<file path="src/rtl/uart_handler_pkg.sv">
// Shared definitions for the UART input/output handler pair: character
// constants used by the ASCII front end and the common state encoding.
package uart_handler_pkg;

  localparam logic [7:0] CHAR_L       = 8'h4C;
  localparam logic [7:0] CHAR_0       = 8'h30;
  localparam logic [7:0] CHAR_A_UPPER = 8'h41;
  localparam logic [7:0] CHAR_A_LOWER = 8'h61;

  // Number of hex characters in each fixed-size field of a frame
  localparam logic [3:0] COUNT_NIBBLES   = 4'd4;
  localparam logic [3:0] COMMAND_NIBBLES = 4'd4;
  localparam logic [3:0] ADDRESS_NIBBLES = 4'd8;
  localparam logic [3:0] DATA_NIBBLES    = 4'd8;

  typedef enum logic [2:0] {
    IDLE         = 3'd0,
    READ_COUNT   = 3'd1,
    READ_COMMAND = 3'd2,
    READ_ADDRESS = 3'd3,
    READ_DATA    = 3'd4
  } state_t;

endpackage

</file>
<file path="src/rtl/uart_input_handler_if.sv">
// Byte stream in from the UART receiver and parsed frame fields out to the
// wishbone master handler. 'byte' is a reserved word, so the received
// character is carried on rx_byte.
interface uart_input_handler_if;

  logic [7:0]  rx_byte;
  logic        byte_available;
  logic [15:0] command;
  logic [31:0] address;
  logic [31:0] data;
  logic [15:0] data_count;
  logic        command_en;
  logic        data_en;
  logic        finished;
  logic        error;
  logic        busy;

  // Byte source side (UART receiver / testbench)
  modport master (
    output rx_byte, byte_available,
    input  command, address, data, data_count,
    input  command_en, data_en, finished, error, busy
  );

  // Parser side (uart_input_handler)
  modport slave (
    input  rx_byte, byte_available,
    output command, address, data, data_count,
    output command_en, data_en, finished, error, busy
  );

endinterface

</file>
<file path="src/rtl/uart_input_handler_ascii_hex_decoder.sv">
// Combinational ASCII hex character decoder: reports whether the character
// is a legal hex digit (either letter case) and its 4-bit value.
module ascii_hex_decoder
  import uart_handler_pkg::*;
(
  input  logic [7:0] ch,
  output logic       legal,
  output logic [3:0] nibble
);

  // Classify the character into digit / upper / lower hex ranges
  always_comb begin
    legal  = 1'b0;
    nibble = 4'h0;
    if (ch >= CHAR_0 && ch <= CHAR_0 + 8'd9) begin
      legal  = 1'b1;
      nibble = 4'(ch - CHAR_0);
    end else if (ch >= CHAR_A_UPPER && ch <= CHAR_A_UPPER + 8'd5) begin
      legal  = 1'b1;
      nibble = 4'(ch - CHAR_A_UPPER + 8'd10);
    end else if (ch >= CHAR_A_LOWER && ch <= CHAR_A_LOWER + 8'd5) begin
      legal  = 1'b1;
      nibble = 4'(ch - CHAR_A_LOWER + 8'd10);
    end
  end

endmodule

</file>
<file path="src/rtl/uart_input_handler.sv">
// Parses 'L' framed hex commands from the UART receiver into command,
// address, data_count and a stream of 32-bit data words, with single-cycle
// strobes for the wishbone master handler. Illegal characters and mid-frame
// silence abort the frame with an error pulse.
module uart_input_handler
  import uart_handler_pkg::*;
#(
  parameter int unsigned TIMEOUT = 32'd1_000_000
) (
  input logic                clk,
  input logic                rst,
  uart_input_handler_if.slave bus
);

  localparam int TIMER_W = $clog2(TIMEOUT) + 1;

  state_t             state;
  logic [3:0]         nib_cnt;
  logic [15:0]        remaining;
  logic [TIMER_W-1:0] timer;
  logic               first_word;
  logic [31:0]        data_acc;

  logic [15:0] command;
  logic [31:0] address;
  logic [31:0] data;
  logic [15:0] data_count;
  logic        command_en;
  logic        data_en;
  logic        finished;
  logic        error;

  logic       legal;
  logic [3:0] nibble;
  logic       timeout_hit;

  ascii_hex_decoder u_decoder (
    .ch     (bus.rx_byte),
    .legal  (legal),
    .nibble (nibble)
  );

  // The abort fires on the edge where the idle count reaches TIMEOUT-1; an
  // arriving byte always takes precedence over expiry.
  assign timeout_hit = (state != IDLE) && !bus.byte_available &&
                       (timer + 1'b1 == TIMER_W'(TIMEOUT - 32'd1));

  // Idle-cycle counter, only running while a frame is in progress
  always_ff @(posedge clk) begin
    if (rst || bus.byte_available || state == IDLE || timeout_hit) begin
      timer <= '0;
    end else begin
      timer <= timer + 1'b1;
    end
  end

  // Frame parser FSM with registered fields and strobes
  always_ff @(posedge clk) begin
    command_en <= 1'b0;
    data_en    <= 1'b0;
    finished   <= 1'b0;
    error      <= 1'b0;
    if (rst) begin
      state      <= IDLE;
      nib_cnt    <= 4'd0;
      remaining  <= 16'd0;
      first_word <= 1'b0;
      data_acc   <= 32'd0;
      command    <= 16'd0;
      address    <= 32'd0;
      data       <= 32'd0;
      data_count <= 16'd0;
    end else if (bus.byte_available) begin
      if (state == IDLE) begin
        if (bus.rx_byte == CHAR_L) begin
          nib_cnt <= 4'd0;
          state   <= READ_COUNT;
        end
      end else if (!legal) begin
        error   <= 1'b1;
        nib_cnt <= 4'd0;
        state   <= IDLE;
      end else begin
        nib_cnt <= nib_cnt + 4'd1;
        case (state)
          READ_COUNT: begin
            data_count <= {data_count[11:0], nibble};
            if (nib_cnt == COUNT_NIBBLES - 4'd1) begin
              nib_cnt <= 4'd0;
              state   <= READ_COMMAND;
            end
          end
          READ_COMMAND: begin
            command <= {command[11:0], nibble};
            if (nib_cnt == COMMAND_NIBBLES - 4'd1) begin
              nib_cnt <= 4'd0;
              state   <= READ_ADDRESS;
            end
          end
          READ_ADDRESS: begin
            address <= {address[27:0], nibble};
            if (nib_cnt == ADDRESS_NIBBLES - 4'd1) begin
              nib_cnt    <= 4'd0;
              remaining  <= data_count;
              first_word <= 1'b1;
              data_acc   <= 32'd0;
              state      <= READ_DATA;
            end
          end
          READ_DATA: begin
            data_acc <= {data_acc[27:0], nibble};
            if (nib_cnt == DATA_NIBBLES - 4'd1) begin
              nib_cnt    <= 4'd0;
              data       <= {data_acc[27:0], nibble};
              data_en    <= 1'b1;
              command_en <= first_word;
              first_word <= 1'b0;
              if (remaining != 16'd0) begin
                remaining <= remaining - 16'd1;
                data_acc  <= 32'd0;
              end else begin
                finished <= 1'b1;
                state    <= IDLE;
              end
            end
          end
          default: begin
            state <= IDLE;
          end
        endcase
      end
    end else if (timeout_hit) begin
      error   <= 1'b1;
      nib_cnt <= 4'd0;
      state   <= IDLE;
    end
  end

  assign bus.command    = command;
  assign bus.address    = address;
  assign bus.data       = data;
  assign bus.data_count = data_count;
  assign bus.command_en = command_en;
  assign bus.data_en    = data_en;
  assign bus.finished   = finished;
  assign bus.error      = error;
  assign bus.busy       = (state != IDLE);

endmodule

</file>
<file path="src/flat_wrapper.sv">
// flat-port wrapper written by rule: the top's interface ports become plain ports
module uart_input_handler_flat import uart_handler_pkg::*;
#(
  parameter int unsigned TIMEOUT = 32'd1_000_000
)
  (clk, rst, bus_rx_byte, bus_byte_available, bus_command, bus_address, bus_data, bus_data_count, bus_command_en, bus_data_en, bus_finished, bus_error, bus_busy);
  uart_input_handler_if bus_i ();
  input logic clk;
  input logic rst;
  input wire logic [$bits(bus_i.rx_byte)-1:0] bus_rx_byte;
  input wire logic [$bits(bus_i.byte_available)-1:0] bus_byte_available;
  output wire logic [$bits(bus_i.command)-1:0] bus_command;
  output wire logic [$bits(bus_i.address)-1:0] bus_address;
  output wire logic [$bits(bus_i.data)-1:0] bus_data;
  output wire logic [$bits(bus_i.data_count)-1:0] bus_data_count;
  output wire logic [$bits(bus_i.command_en)-1:0] bus_command_en;
  output wire logic [$bits(bus_i.data_en)-1:0] bus_data_en;
  output wire logic [$bits(bus_i.finished)-1:0] bus_finished;
  output wire logic [$bits(bus_i.error)-1:0] bus_error;
  output wire logic [$bits(bus_i.busy)-1:0] bus_busy;
  assign bus_i.rx_byte = bus_rx_byte;
  assign bus_i.byte_available = bus_byte_available;
  assign bus_command = bus_i.command;
  assign bus_address = bus_i.address;
  assign bus_data = bus_i.data;
  assign bus_data_count = bus_i.data_count;
  assign bus_command_en = bus_i.command_en;
  assign bus_data_en = bus_i.data_en;
  assign bus_finished = bus_i.finished;
  assign bus_error = bus_i.error;
  assign bus_busy = bus_i.busy;
  uart_input_handler #(.TIMEOUT(TIMEOUT)) u_core (.clk(clk), .rst(rst), .bus(bus_i));
endmodule
</file>
<file path="config.mk">
export PLATFORM = ihp-sg13g2
export DESIGN_NAME = uart_input_handler_flat
export DESIGN_NICKNAME = d
export VERILOG_FILES = /design/src/rtl/uart_handler_pkg.sv /design/src/rtl/uart_input_handler_if.sv /design/src/rtl/uart_input_handler_ascii_hex_decoder.sv /design/src/rtl/uart_input_handler.sv /design/src/flat_wrapper.sv
export SDC_FILE = /design/constraint.sdc
export NUM_CORES = 1
export LEC_CHECK = 0
export BUFFER_PORTS_ARGS = -buffer_cell sg13g2_buf_2
export CORE_MARGIN = 22
export CORE_UTILIZATION = 50
export CTS_BUF_LIST = sg13g2_buf_16
export DETAILED_ROUTE_END_ITERATION = 12
export PLACE_DENSITY = 0.76
export REMOVE_ABC_BUFFERS = 1
export SLEW_MARGIN = 20
export SYNTH_ARGS = -nofsm -noshare
export SYNTH_HDL_FRONTEND = slang
export SYNTH_SLANG_ARGS = --single-unit
export TNS_END_PERCENT = 10
</file>
<file path="constraint.sdc">
create_clock -name clk -period 2.3 [get_ports clk]
set_input_delay 0.46 -clock clk [delete_from_list [all_inputs] [get_ports clk]]
set_output_delay 0.46 -clock clk [all_outputs]
set_load 0.03 [all_outputs]
</file>
# After elaboration in Yosys (flattened, before gate mapping)

Index checks and enable logic that the tools add are counted.

Flip-flop bits (word level): 173
Bits of input ports: 11
Output and inout bits: 101
Word-level logic and storage cells: 119

$add $sub $neg: 8
$lt $le $gt $ge: 6
Equal/unequal tests: 17
Mux-type cells: 42
Bitwise logic cells: 5
Reduce and logical (&&, ||, !) cells: 27

Operators by type and width:

| operator              | count |
|---|---|
| $mux 28               | 3 |
| $pmux 28 s2           | 1 |
| $mux 16               | 3 |
| $mux 4                | 10 |
| $pmux 16 s2           | 1 |
| $mux 3                | 10 |
| $ne 5x5->1 const B    | 5 |
| $add 21x1->21 const B | 1 |
| $eq 21x20->1 const B  | 1 |
| $ge 8x7->1 const B    | 2 |
| $le 8x7->1 const B    | 2 |
| $reduce_bool 16->1    | 1 |
| $sub 16x1->16 const B | 1 |
| $reduce_and 7->1      | 2 |
| $pmux 3 s4            | 1 |
| $reduce_and 4->1      | 3 |
| $sub 4x1->4 const B   | 3 |
| $mux 1                | 11 |
| $reduce_and 5->1      | 2 |
| $add 4x4->4 const B   | 2 |
| $eq 8x7->1 const B    | 1 |
| $ge 8x6->1 const B    | 1 |
| $le 8x6->1 const B    | 1 |
| $pmux 4 s2            | 1 |
| 21 further kinds      | 36 |

# Longest topological paths before layout

Gate-level depths: netlist of run 1.

Depth in word-level cells: 8
Depth in mapped cells: 10
Mapped depth without buffers: 7

# Hierarchy

A second synthesis of run 1 with hierarchy kept.

Cell total of the unflattened synthesis: 909
Area total of the unflattened synthesis: 15167.1 µm²

By module, submodules not included:

| module             | times used | cells each | area an instance (µm²) | seq. area each (µm²) |
|---|---|---|---|---|
| uart_input_handler | 1          | 882        | 14911.3                | 8475.1 |
| ascii_hex_decoder  | 1          | 27         | 255.7                  | 0.0 |

# Worst setup path before layout of run 1

OpenSTA, ideal clock, no wires.

Kind: input -> register
Start point: input bus_rx_byte[2]
End point: register u_core.data[2] (netlist: u_core.bus.data[2])
Data arrival time: 1514 ps
Data required time: 2183 ps
Path slack: 668 ps
Cell stages on the path: 10
Path buffers: 4
Path through: o21ai_1 -> and4_1 -> buf_2 -> a21oi_2 -> nor4_1 -> buf_2 -> and2_1 -> buf_4 -> buf_8 -> a21o_1

Longest elaborated chain between the ends: 6
Elaborated cells on any way between the ends: 21
Those cells by class: add/sub: 5; order compare: 6; mux: 6; reduce/logical: 4

RTL lines:

| what                                                                | RTL line                  | source |
|---|---|---|
| from (decl)                                                         | flat_wrapper.sv:10        | `input wire logic [$bits(bus_i.rx_byte)-1:0] bus_rx_byte;` |
| parallel branches: the longest is 6 deep, another holds $sub 4x1->4 | n/a                       |  |
| to (signal assigned)                                                | uart_input_handler.sv:114 | `data <= {data_acc[27:0], nibble};` |
| to (decl)                                                           | uart_input_handler.sv:26  | `logic [31:0] data;` |

Several ways; the timed one is not identified.
A chain may end at the register's enable or synchronous reset.

# Worst setup path in the final report of run 1

Start point: register u_core.remaining[0]
End point: register u_core.data_acc[0]

Longest elaborated chain between the ends: 4

RTL lines:

| what                   | RTL line                  | source |
|---|---|---|
| from (decl)            | uart_input_handler.sv:19  | `logic [15:0] remaining;` |
| from (signal assigned) | uart_input_handler.sv:104 | `remaining <= data_count;` |
| from (signal assigned) | uart_input_handler.sv:119 | `remaining <= remaining - 16'd1;` |
| $reduce_bool 16->1     | uart_input_handler.sv:118 | `if (remaining != 16'd0) begin` |
| $mux 28                | uart_input_handler.sv:118 |  |
| $mux 28                | uart_input_handler.sv:112 | `if (nib_cnt == DATA_NIBBLES - 4'd1) begin` |
| $pmux 28 s2            | uart_input_handler.sv:85  | `case (state)` |
| to (signal assigned)   | uart_input_handler.sv:111 | `data_acc <= {data_acc[27:0], nibble};` |
| to (decl)              | uart_input_handler.sv:22  | `logic [31:0] data_acc;` |

No other way between the ends.

==> flow_summary.json, run 1 <==
{
  "status": "complete, but fails checks",
  "violations": "max-fanout violations",
  "dr.pass1.iters": 5,
  "clkLatencyLatePin_ns": 0.29,
  "cpPeakStageDelay_ns": 0.29,
  "die_w_um": 220,
  "netlist.area_leader.share_pct": 54.8,
  "drv_fanout": 1,
  "power.switching_w": 0.00125,
  "hold_class": "reg -> reg",
  "postSynthCellCount": 941,
  "die-area_sq_um": 48300,
  "fin_util_pct": 65.5,
  "reg2reg_slack_ns": 0.45,
  "setup_viol": 0,
  "hold_viol_final": 0,
  "crit_path_cell_trace": "nor4_2 -> and3_1 -> nand2_1 -> a21oi_1 -> o21ai_1 -> buf_2 -> buf_1 -> nor3_1",
  "gr-usage-all-layers_pct": 8.59,
  "fp.dieH_um": 220,
  "ys_seq_area_share_pct": 54.8,
  "p_int_w": 0.00720,
  "grt_max_degree": 17,
  "worstMarginPinSlew_ns": 0.511,
  "cp.arrival_ns": 2.00,
  "ctsHoldBuffers": 0,
  "clockPowerShare_pct": 50.4,
  "finalCritPeriodShare_pct": 80.5,
  "cts_max_level": 5,
  "rr_endpoint": "u_core.data_acc[0]",
  "crit_fanout": 8,
  "cts.clk_slew.worst_paths_ns": 0.02,
  "p_sw_share_pct": 14.8,
  "cp.required_ns": 2.45,
  "p_leak_nw": 781,
  "synthDistinctLibCells": 37,
  "area_growth_pct": 29.4,
  "layout-drive-gt1-share_pct": 14.0,
  "drt_wl_total_um": 30700,
  "grt_pass1_vias": 7308,
  "power_density_nw_per_um2": 422,
  "place.gp.congestion": 0.504,
  "grt_antenna_before_repair": 0,
  "cts.path.max_buffers": 3,
  "initial_utilization_pct": 50.6,
  "cp_slowest_cell": "nor4_2",
  "drtIter0Drc": 441,
  "drv_slew": 0,
  "io_pins": 112,
  "synth.avg_cell_area_sq_um": 16.4,
  "cts_setup_buffers": 0,
  "cap_viol_max_count": 0,
  "crit_path_start_kind": "flip-flop",
  "synth_area_leader_cell": "dfrbpq_1",
  "cts_tree": "built",
  "ant_nets": 0,
  "vdd_drop_max_mv": 8.93,
  "overflow": 0,
  "drc": 0,
  "slew_headroom_pct": 79.6,
  "tap-cell-count": 0,
  "crit_type": "reg -> reg",
  "fin_crit_ns": 1.85,
  "grt_setup_unrepaired": "false",
  "max_freq_ghz": 0.540,
  "diodes": 0,
  "critical_path.endpoint": "u_core.data_acc[0]",
  "cpLargestDelayFamily": "simple AND/OR/NAND/NOR gates",
  "reg2reg_from": "u_core.remaining[0]",
  "setup_ws_ns": 0.450,
  "p_comb_share_pct": 1.2,
  "path_depth": 8,
  "dp_cells": 1242,
  "core_area_sq_um": 30500,
  "yosys_warnings": 1,
  "dp_slack_ns": 0.275,
  "row_count": 46,
  "p_seq_share_pct": 48.3,
  "synth_flop_cell": "dfrbpq_1",
  "cts_root_buf": "buf_16",
  "final_cells": 1304,
  "detailed_place_hpwl_um": 23300,
  "cts_resized": 0,
  "netlist_top_cells_area": "dfrbpq_1 55%, nand2_1 9.6%, a21oi_1 5.8%",
  "synth_area_sq_um": 15500,
  "min_path_cells": 2,
  "clock_skew_ns": 0.00466,
  "crit_path_end_kind": "flip-flop",
  "fin_nets": 1304,
  "grt_first_pass_wirelength_um": 48400,
  "wl_per_cell_um": 23.5,
  "startpoint": "u_core.remaining[0]",
  "cts_made_buffers": 49,
  "cp_num_buf_inv": 2,
  "cts_sinks": 173,
  "portBuffers": 111,
  "viasPerCell": 5.49,
  "synth_seq_cells": 173,
  "r2r_cells": 8,
  "routed-via-count": 7162
}
[synthesized netlist by cell type, types with 2 or more instances]
cell	n
xor2_1	11
a21o_1	37
nor4_2	3
or3_1	2
and3_1	2
nand3b_1	4
xnor2_1	10
nand2_1	205
nor2_1	50
and4_1	6
inv_1	46
nor4_1	7
a21oi_1	99
or2_1	2
mux2_1	14
or4_1	3
nor3_1	65
nand2b_1	6
a22oi_1	6
buf_1	39
dfrbpq_1	173
nand4_1	22
and2_1	27
a221oi_1	2
o21ai_1	31
buf_2	21
nor3_2	4
buf_8	4
nand3_1	15
or2_2	2
nor2b_1	9
buf_4	9
[cell type report]
| class | count | area (sq um) |
|---|---|---|
| sequential | 173 | 8480 |
| inverter | 47 | 258 |
| clock inverter | 13 | 70.8 |
| fill | 1502 | 10500 |
| multi-input combinational | 647 | 6020 |
| timing repair buffer | 202 | 1700 |
| clock buffer | 49 | 2220 |
| tie | 173 | 1260 |
[metrics by stage]
step	hold WS, ns	cell area [sq um]	total power, W	setup TNS, ns
3_5_place_dp	0.289	17700	0.00421	0
2_1_floorplan	0.266	16000	0.00415	-27.38
4_1_cts	0.295	20000	0.00847	0
5_1_grt	0.315	20000	0.00863	0
6_report	0.293	20000	0.00845	0
3_3_place_gp	0.286	17700	0.00421	0
[cells in the final DEF (no fill, tap or decap)]
| master | instances |
|---|---|
| xnor2_1 | 10 |
| buf_2 | 119 |
| or2_2 | 2 |
| inv_2 | 1 |
| and4_1 | 6 |
| nor4_1 | 7 |
| inv_1 | 59 |
| nand3b_1 | 4 |
| or3_1 | 2 |
| nor2_1 | 50 |
| o21ai_1 | 31 |
| xor2_1 | 11 |
| nor2b_2 | 1 |
| mux2_1 | 14 |
| nand3_1 | 15 |
| tiehi | 173 |
| a21o_1 | 37 |
| nand2b_1 | 6 |
| a21oi_2 | 1 |
| and2_1 | 27 |
| or2_1 | 2 |
| dfrbpq_1 | 173 |
| nor2b_1 | 9 |
| a221oi_1 | 2 |
| a21oi_1 | 99 |
| buf_1 | 82 |
| or4_1 | 3 |
| nor3_1 | 65 |
| and3_1 | 2 |
| nand2_1 | 205 |
| and3_2 | 1 |
| nor3_2 | 4 |
| buf_16 | 49 |
| buf_8 | 1 |
| nor4_2 | 3 |
| nand4_1 | 22 |
| a22oi_1 | 6 |
[per-layer routing]
| layer | global-route usage [%] | wire length (um) | vias up |
|---|---|---|---|
| Metal5 | 0 | 0 | - |
| Metal4 | 0.0184 | 979 | 0 |
| Metal3 | 12.5 | 12600 | 153 |
| Metal2 | 23.1 | 17100 | 3178 |
| Metal1 | - | - | 3831 |
[power by group through the flow]
stage / logic [W] / clock network [W] / registers (W)
finish: 0.000105 / 0.00426 / 0.00408
global route: 0.000120 / 0.00443 / 0.00408
CTS: 0.0000987 / 0.00430 / 0.00408
detailed placement: 0.0000982 / 0 / 0.00411
global placement: 0.0000977 / 0 / 0.00411
floorplan: 0.0000451 / 0 / 0.00411
[how the worst min path moves through the flow]
stage / from / endpoint / slack (ns)
floorplan: u_core.first_word / u_core.bus.command_en / 0.27
global placement: u_core.bus.address[28] / u_core.bus.address[28] / 0.29
detailed placement: u_core.bus.command[12] / u_core.bus.command[12] / 0.29
CTS: u_core.bus.command[12] / u_core.bus.command[12] / 0.30
global route: u_core.bus.command[6] / u_core.bus.command[10] / 0.31
finish: u_core.bus.command[12] / u_core.bus.command[12] / 0.29
[flip-flops by register name, indices dropped and copies added, names as in the netlist]
register and count:
u_core.bus.address 32, u_core.bus.command 16, u_core.bus.command_en 1, u_core.bus.data 32, u_core.bus.data_count 16, u_core.bus.data_en 1
u_core.bus.error 1, u_core.bus.finished 1, u_core.data_acc 28, u_core.first_word 1, u_core.nib_cnt 4, u_core.remaining 16
u_core.state 3, u_core.timer 21
[cells by family (layout without fill, tap and decap cells)]
group / Yosys count / after routing / synth area share, %
compound gates: 176 / 176 / 11.4
xor+xnor: 21 / 21 / 1.97
buf+inv: 120 / 311 / 6.19
flops: 173 / 173 / 54.8
mux: 14 / 14 / 1.64
other cells: 1 / 173 / 0.0470
simple gates: 436 / 436 / 23.9
[worst register-to-register path, delay by kind of cell (launching register included)]
kind / cells / stage delay [ns]
compound gates: 2 / 0.40
buf+inv: 2 / 0.32
flops: 1 / 0.21
simple gates: 4 / 0.80
Note: power is estimated with default switching activity, not from simulation.
==> run 2: changes to the inputs <==
--- a/config.mk
+++ b/config.mk
@@ -10,7 +10,7 @@
 export CORE_UTILIZATION = 50
 export CTS_BUF_LIST = sg13g2_buf_16
 export DETAILED_ROUTE_END_ITERATION = 12
-export PLACE_DENSITY = 0.76
+export PLACE_DENSITY = 0.79
 export REMOVE_ABC_BUFFERS = 1
 export SLEW_MARGIN = 20
 export SYNTH_ARGS = -nofsm -noshare
==> constraint.sdc (replaced) <==
create_clock -name clk -period 1.5 [get_ports clk]
set_input_delay 0.3 -clock clk [delete_from_list [all_inputs] [get_ports clk]]
set_output_delay 0.3 -clock clk [all_outputs]
set_load 0.03 [all_outputs]
==> flow_summary.json, run 2 (synthesis results as in run 1) <==
{
  "ant_nets": 0,
  "max_freq_ghz": 0.687,
  "crit_path_start_kind": "flip-flop",
  "status": "complete, but fails checks",
  "diodes": 0,
  "grt_setup_unrepaired": "true",
  "tns_ns": 0,
  "cp.arrival_ns": 1.16,
  "drv_slew": 0,
  "ctsHoldBuffers": 0,
  "fin_util_pct": 68.8,
  "portBuffers": 111,
  "viasPerCell": 5.53,
  "crit_fanout": 8,
  "fp.dieH_um": 220,
  "finalCritPeriodShare_pct": 97.0,
  "power_w": 0.0130,
  "cpPeakStageDelay_ns": 0.25,
  "cp.required_ns": 1.20,
  "area_growth_pct": 36.0,
  "cp_slowest_cell": "dfrbpq_1",
  "dr.pass1.iters": 5,
  "clkLatencyLatePin_ns": 0.29,
  "setup_viol": 0,
  "cts_max_level": 5,
  "grt_first_pass_wirelength_um": 49000,
  "row_count": 46,
  "clock_skew_ns": 0.00665,
  "cts_tree": "built",
  "grt_antenna_before_repair": 0,
  "violations": "max-fanout violations",
  "tap-cell-count": 0,
  "cpLargestDelayFamily": "buffers and inverters",
  "hold_class": "in -> reg",
  "dp_slack_ns": -0.167,
  "gr-usage-all-layers_pct": 8.60,
  "drtIter0Drc": 404,
  "most-common-layout-cells": "205 x nand2_1, 173 x dfrbpq_1, 173 x tiehi, 138 x buf_2, 98 x a21oi_1",
  "core_area_sq_um": 30500,
  "hold_viol_final": 0,
  "overflow": 0,
  "slew_headroom_pct": 90.8,
  "wl_per_cell_um": 22.9,
  "routed-via-count": 7543,
  "io_pins": 112,
  "die-area_sq_um": 48300,
  "p_leak_nw": 744,
  "reg2reg_slack_ns": 0.07,
  "layout_commonest_cell": "nand2_1",
  "grt_pass1_vias": 7535,
  "place.gp.congestion": 0.509,
  "initial_utilization_pct": 50.6,
  "drt_wl_total_um": 31300,
  "final_cells": 1365,
  "vdd_drop_max_mv": 29.9,
  "power_density_nw_per_um2": 616,
  "crit_type": "reg -> out",
  "fin_crit_ns": 1.46,
  "worstMarginPinSlew_ns": 0.231,
  "cts.path.max_buffers": 3,
  "fin_nets": 1365,
  "crit_path_end_kind": "output pin",
  "top_regs": "u_core.bus.address (32), u_core.bus.data (32), u_core.data_acc (28)",
  "cts_made_buffers": 49,
  "crit_path_cell_trace": "nor3_2 -> inv_1 -> buf_1 -> buf_2",
  "cts_root_buf": "buf_16",
  "die_w_um": 220,
  "fillers": 1427,
  "setup_ws_ns": 0.0449,
  "grt_max_degree": 17,
  "drv_fanout": 1,
  "cp_num_buf_inv": 3,
  "cap_viol_max_count": 0,
  "dp_cells": 1301,
  "drc": 0,
  "layout-drive-gt1-share_pct": 18.2,
  "cts.clk_slew.worst_paths_ns": 0.02,
  "cts_sinks": 173,
  "detailed_place_hpwl_um": 23600
}
run 2: final cells by class:
cell class	count	area (sq um)	share of cell area, %
Multi-Input combinational cell	647	6060	28.8
Sequential cell	173	8480	40.3
Tie cell	173	1260	5.97
Clock buffer	49	2220	10.6
Timing Repair Buffer	263	2680	12.8
Clock inverter	13	70.8	0.337
Inverter	47	258	1.23
run 2: repair_timing:
| item | CTS | global route |
|---|---|---|
| resized for setup | 1 | 7 |
| pin swaps | 0 | 4 |
| setup buffers | 0 | 2 |
| endpoints found under the setup margin | 10 | 65 |
run 2: path summary, 6_finish.rpt:
| kind | start | to | depth (start not counted) |
|---|---|---|---|
| hold / removal | rst | u_core.bus.error | 2 |
| setup / recovery | u_core.state[1] | bus_busy | 4 |
| hold reg to reg | u_core.data_acc[24] | u_core.data_acc[24] | 2 |
| setup reg to reg | u_core.timer[2] | u_core.state[0] | 8 |
run 2: layer usage:
layer | global-route usage (%) | vias to the layer above | wire (um)
Metal5 | 0 | - | 3
Metal1 | - | 3950 | -
Metal4 | 0.120 | 2 | 1120
Metal2 | 23.1 | 3360 | 17500
Metal3 | 12.5 | 231 | 12700
run 2: metrics by stage:
stage                     cell area (sq um)  hold WS, ns
after CTS                             21000        0.198
after global placement                18700        0.281
after floorplan                       16000        0.266
final                                 21000        0.224
after detailed placement              18700        0.286
after global routing                  21000        0.206
run 2: where the power goes:
part / total (W) / internal [W] / switching [W]
Sequential: 0.00626 / 0.00626 / 0.0000000716
Clock: 0.00651 / 0.00475 / 0.00175
Combinational: 0.000187 / 0.0000499 / 0.000137
Total: 0.0130 / 0.0111 / 0.00189
==> run 3: changes to the inputs <==
--- a/config.mk
+++ b/config.mk
@@ -5,12 +5,13 @@
 export SDC_FILE = /design/constraint.sdc
 export NUM_CORES = 1
 export LEC_CHECK = 0
+export ABC_CLOCK_PERIOD_IN_PS = 1500
 export BUFFER_PORTS_ARGS = -buffer_cell sg13g2_buf_2
 export CORE_MARGIN = 22
-export CORE_UTILIZATION = 50
+export CORE_UTILIZATION = 52
 export CTS_BUF_LIST = sg13g2_buf_16
 export DETAILED_ROUTE_END_ITERATION = 12
-export PLACE_DENSITY = 0.79
+export PLACE_DENSITY = 0.82
 export REMOVE_ABC_BUFFERS = 1
 export SLEW_MARGIN = 20
 export SYNTH_ARGS = -nofsm -noshare
==> flow_summary.json, run 3 (synthesis results as in run 1) <==
{
  "max_freq_ghz": 0.680,
  "p_comb_share_pct": 1.4,
  "slew_headroom_pct": 90.0,
  "crit_fanout": 4,
  "diodes": 0,
  "crit_path_cell_trace": "and4_1 -> and4_1 -> mux2_1 -> o21ai_1 -> buf_1 -> o21ai_1 -> buf_2 -> mux2_1",
  "metal3WireLength_um": 12500,
  "cp.arrival_ns": 1.65,
  "metal4_length_um": 921,
  "fin_nets": 1360,
  "gr-usage-all-layers_pct": 8.82,
  "dr.pass1.iters": 4,
  "portBuffers": 111,
  "cts.path.max_buffers": 3,
  "cts.clk_slew.worst_paths_ns": 0.02,
  "hold_viol_final": 0,
  "crit_path_start_kind": "flip-flop",
  "io_pins": 112,
  "wl_metal2_um": 18000,
  "fp.dieH_um": 216,
  "grt_pass1_vias": 7440,
  "clock_skew_ns": 0.0226,
  "crit_path_end_kind": "flip-flop",
  "drt_wl_total_um": 31400,
  "setup_ws_ns": 0.0294,
  "status": "complete, but fails checks",
  "ant_nets": 0,
  "finalCritPeriodShare_pct": 98.0,
  "cts_max_level": 5,
  "wl_per_cell_um": 23.1,
  "initial_utilization_pct": 52.7,
  "hold_class": "in -> reg",
  "row_count": 45,
  "place.gp.congestion": 0.535,
  "cts_sinks": 173,
  "worstMarginPinSlew_ns": 0.250,
  "core_area_sq_um": 29300,
  "clkLatencyLatePin_ns": 0.30,
  "vdd_drop_max_mv": 14.7,
  "tap-cell-count": 0,
  "p_int_w": 0.0111,
  "violations": "max-fanout violations",
  "layout_commonest_cell": "nand2_1",
  "area_growth_pct": 35.8,
  "die-area_sq_um": 46800,
  "routed-via-count": 7424,
  "p_sw_share_pct": 14.8,
  "p_leak_nw": 677,
  "cts_made_buffers": 49,
  "setup_viol": 0,
  "clockPowerShare_pct": 50.4,
  "layout-drive-gt1-share_pct": 18.2,
  "grt_max_degree": 17,
  "post_dp_cell_area_sq_um": 18600,
  "top_layer": "Metal4",
  "overflow": 0,
  "holdWs_ns": 0.278,
  "top_regs": "u_core.bus.address (32), u_core.bus.data (32), u_core.data_acc (28)",
  "viasPerCell": 5.46,
  "drv_fanout": 1,
  "cap_viol_max_count": 0,
  "cts_root_buf": "buf_16",
  "power.switching_w": 0.00193,
  "dp_slack_ns": -0.117,
  "drtIter0Drc": 439,
  "grt_first_pass_wirelength_um": 49100,
  "cp.required_ns": 1.68,
  "most-common-layout-cells": "203 x nand2_1, 173 x tiehi, 170 x dfrbpq_1, 132 x buf_2, 98 x a21oi_1",
  "final_area_sq_um": 21000,
  "drc": 0,
  "fin_crit_ns": 1.47,
  "cpPeakStageDelay_ns": 0.22,
  "die_w_um": 216,
  "drv_slew": 0,
  "cts_tree": "built",
  "crit_type": "reg -> reg",
  "power_density_nw_per_um2": 619,
  "p_seq_share_pct": 48.2,
  "detailed_place_hpwl_um": 23400,
  "grt_antenna_before_repair": 0,
  "cp_slowest_cell": "dfrbpq_1"
}
==> run 3: worst max-delay path: cells and delay by family, from the launching register on <==
family	cells	cell delay, ns
muxes	2	0.33
AOI/OAI and AO/OA	2	0.19
DFF	1	0.22
and+or+nand+nor	2	0.43
buffers and inverters	2	0.21
==> run 3: power by group through the flow <==
stage | Combinational [W] | Clock (W) | Sequential [W]
final | 0.000180 | 0.00654 | 0.00626
after global routing | 0.000200 | 0.00682 | 0.00625
after CTS | 0.000169 | 0.00658 | 0.00626
after detailed placement | 0.000167 | 0 | 0.00630
after global placement | 0.000164 | 0 | 0.00630
after floorplan | 0.0000691 | 0 | 0.00630
==> run 3: per-layer routing <==
| layer | vias to the layer above | track usage, % |
|---|---|---|
| Metal5 | - | 0 |
| Metal4 | 0 | 0.263 |
| Metal3 | 164 | 12.6 |
| Metal2 | 3312 | 23.7 |
| Metal1 | 3948 | - |
==> run 3: final timing paths <==
check	start	endpoint	slack [ns]	depth (start not counted)
min	bus_byte_available	u_core.bus.error	0.28	3
min reg2reg	u_core.bus.command[15]	u_core.bus.command[15]	0.29	2
max	u_core.timer[6]	u_core.state[0]	0.03	8
max reg2reg	u_core.timer[6]	u_core.state[0]	0.03	8
==> run 3: area by class of cell <==
type | instances | area (sq um)
Inverter | 47 | 259
Clock inverter | 13 | 70.8
Fill cell | 1312 | 8330
Multi-Input combinational cell | 647 | 6080
Clock buffer | 49 | 2220
Tie cell | 173 | 1260
Timing Repair Buffer | 258 | 2610
Sequential cell | 173 | 8480
==> run 3: metrics by stage <==
| stage | utilization [%] | power (W) | cells | setup TNS, ns |
|---|---|---|---|---|
| final | 71.6 | 0.0130 | 1360 | 0 |
| after global routing | 71.6 | 0.0133 | 1360 | -0.0443 |
| after CTS | 71.1 | 0.0130 | 1351 | 0 |
| after detailed placement | 63.3 | 0.00647 | 1289 | -10.79 |
| after global placement | 63.3 | 0.00647 | 1289 | -8.00 |
| after floorplan | - | 0.00637 | 1040 | -82.73 |
==> run 3: repair_timing <==
action / in CTS / in global routing
setup endpoints to repair: 2 / 90
pin swaps: 0 / 3
gates resized for setup: 1 / 15
setup buffers: 0 / 9
hold buffers: 0 / 0
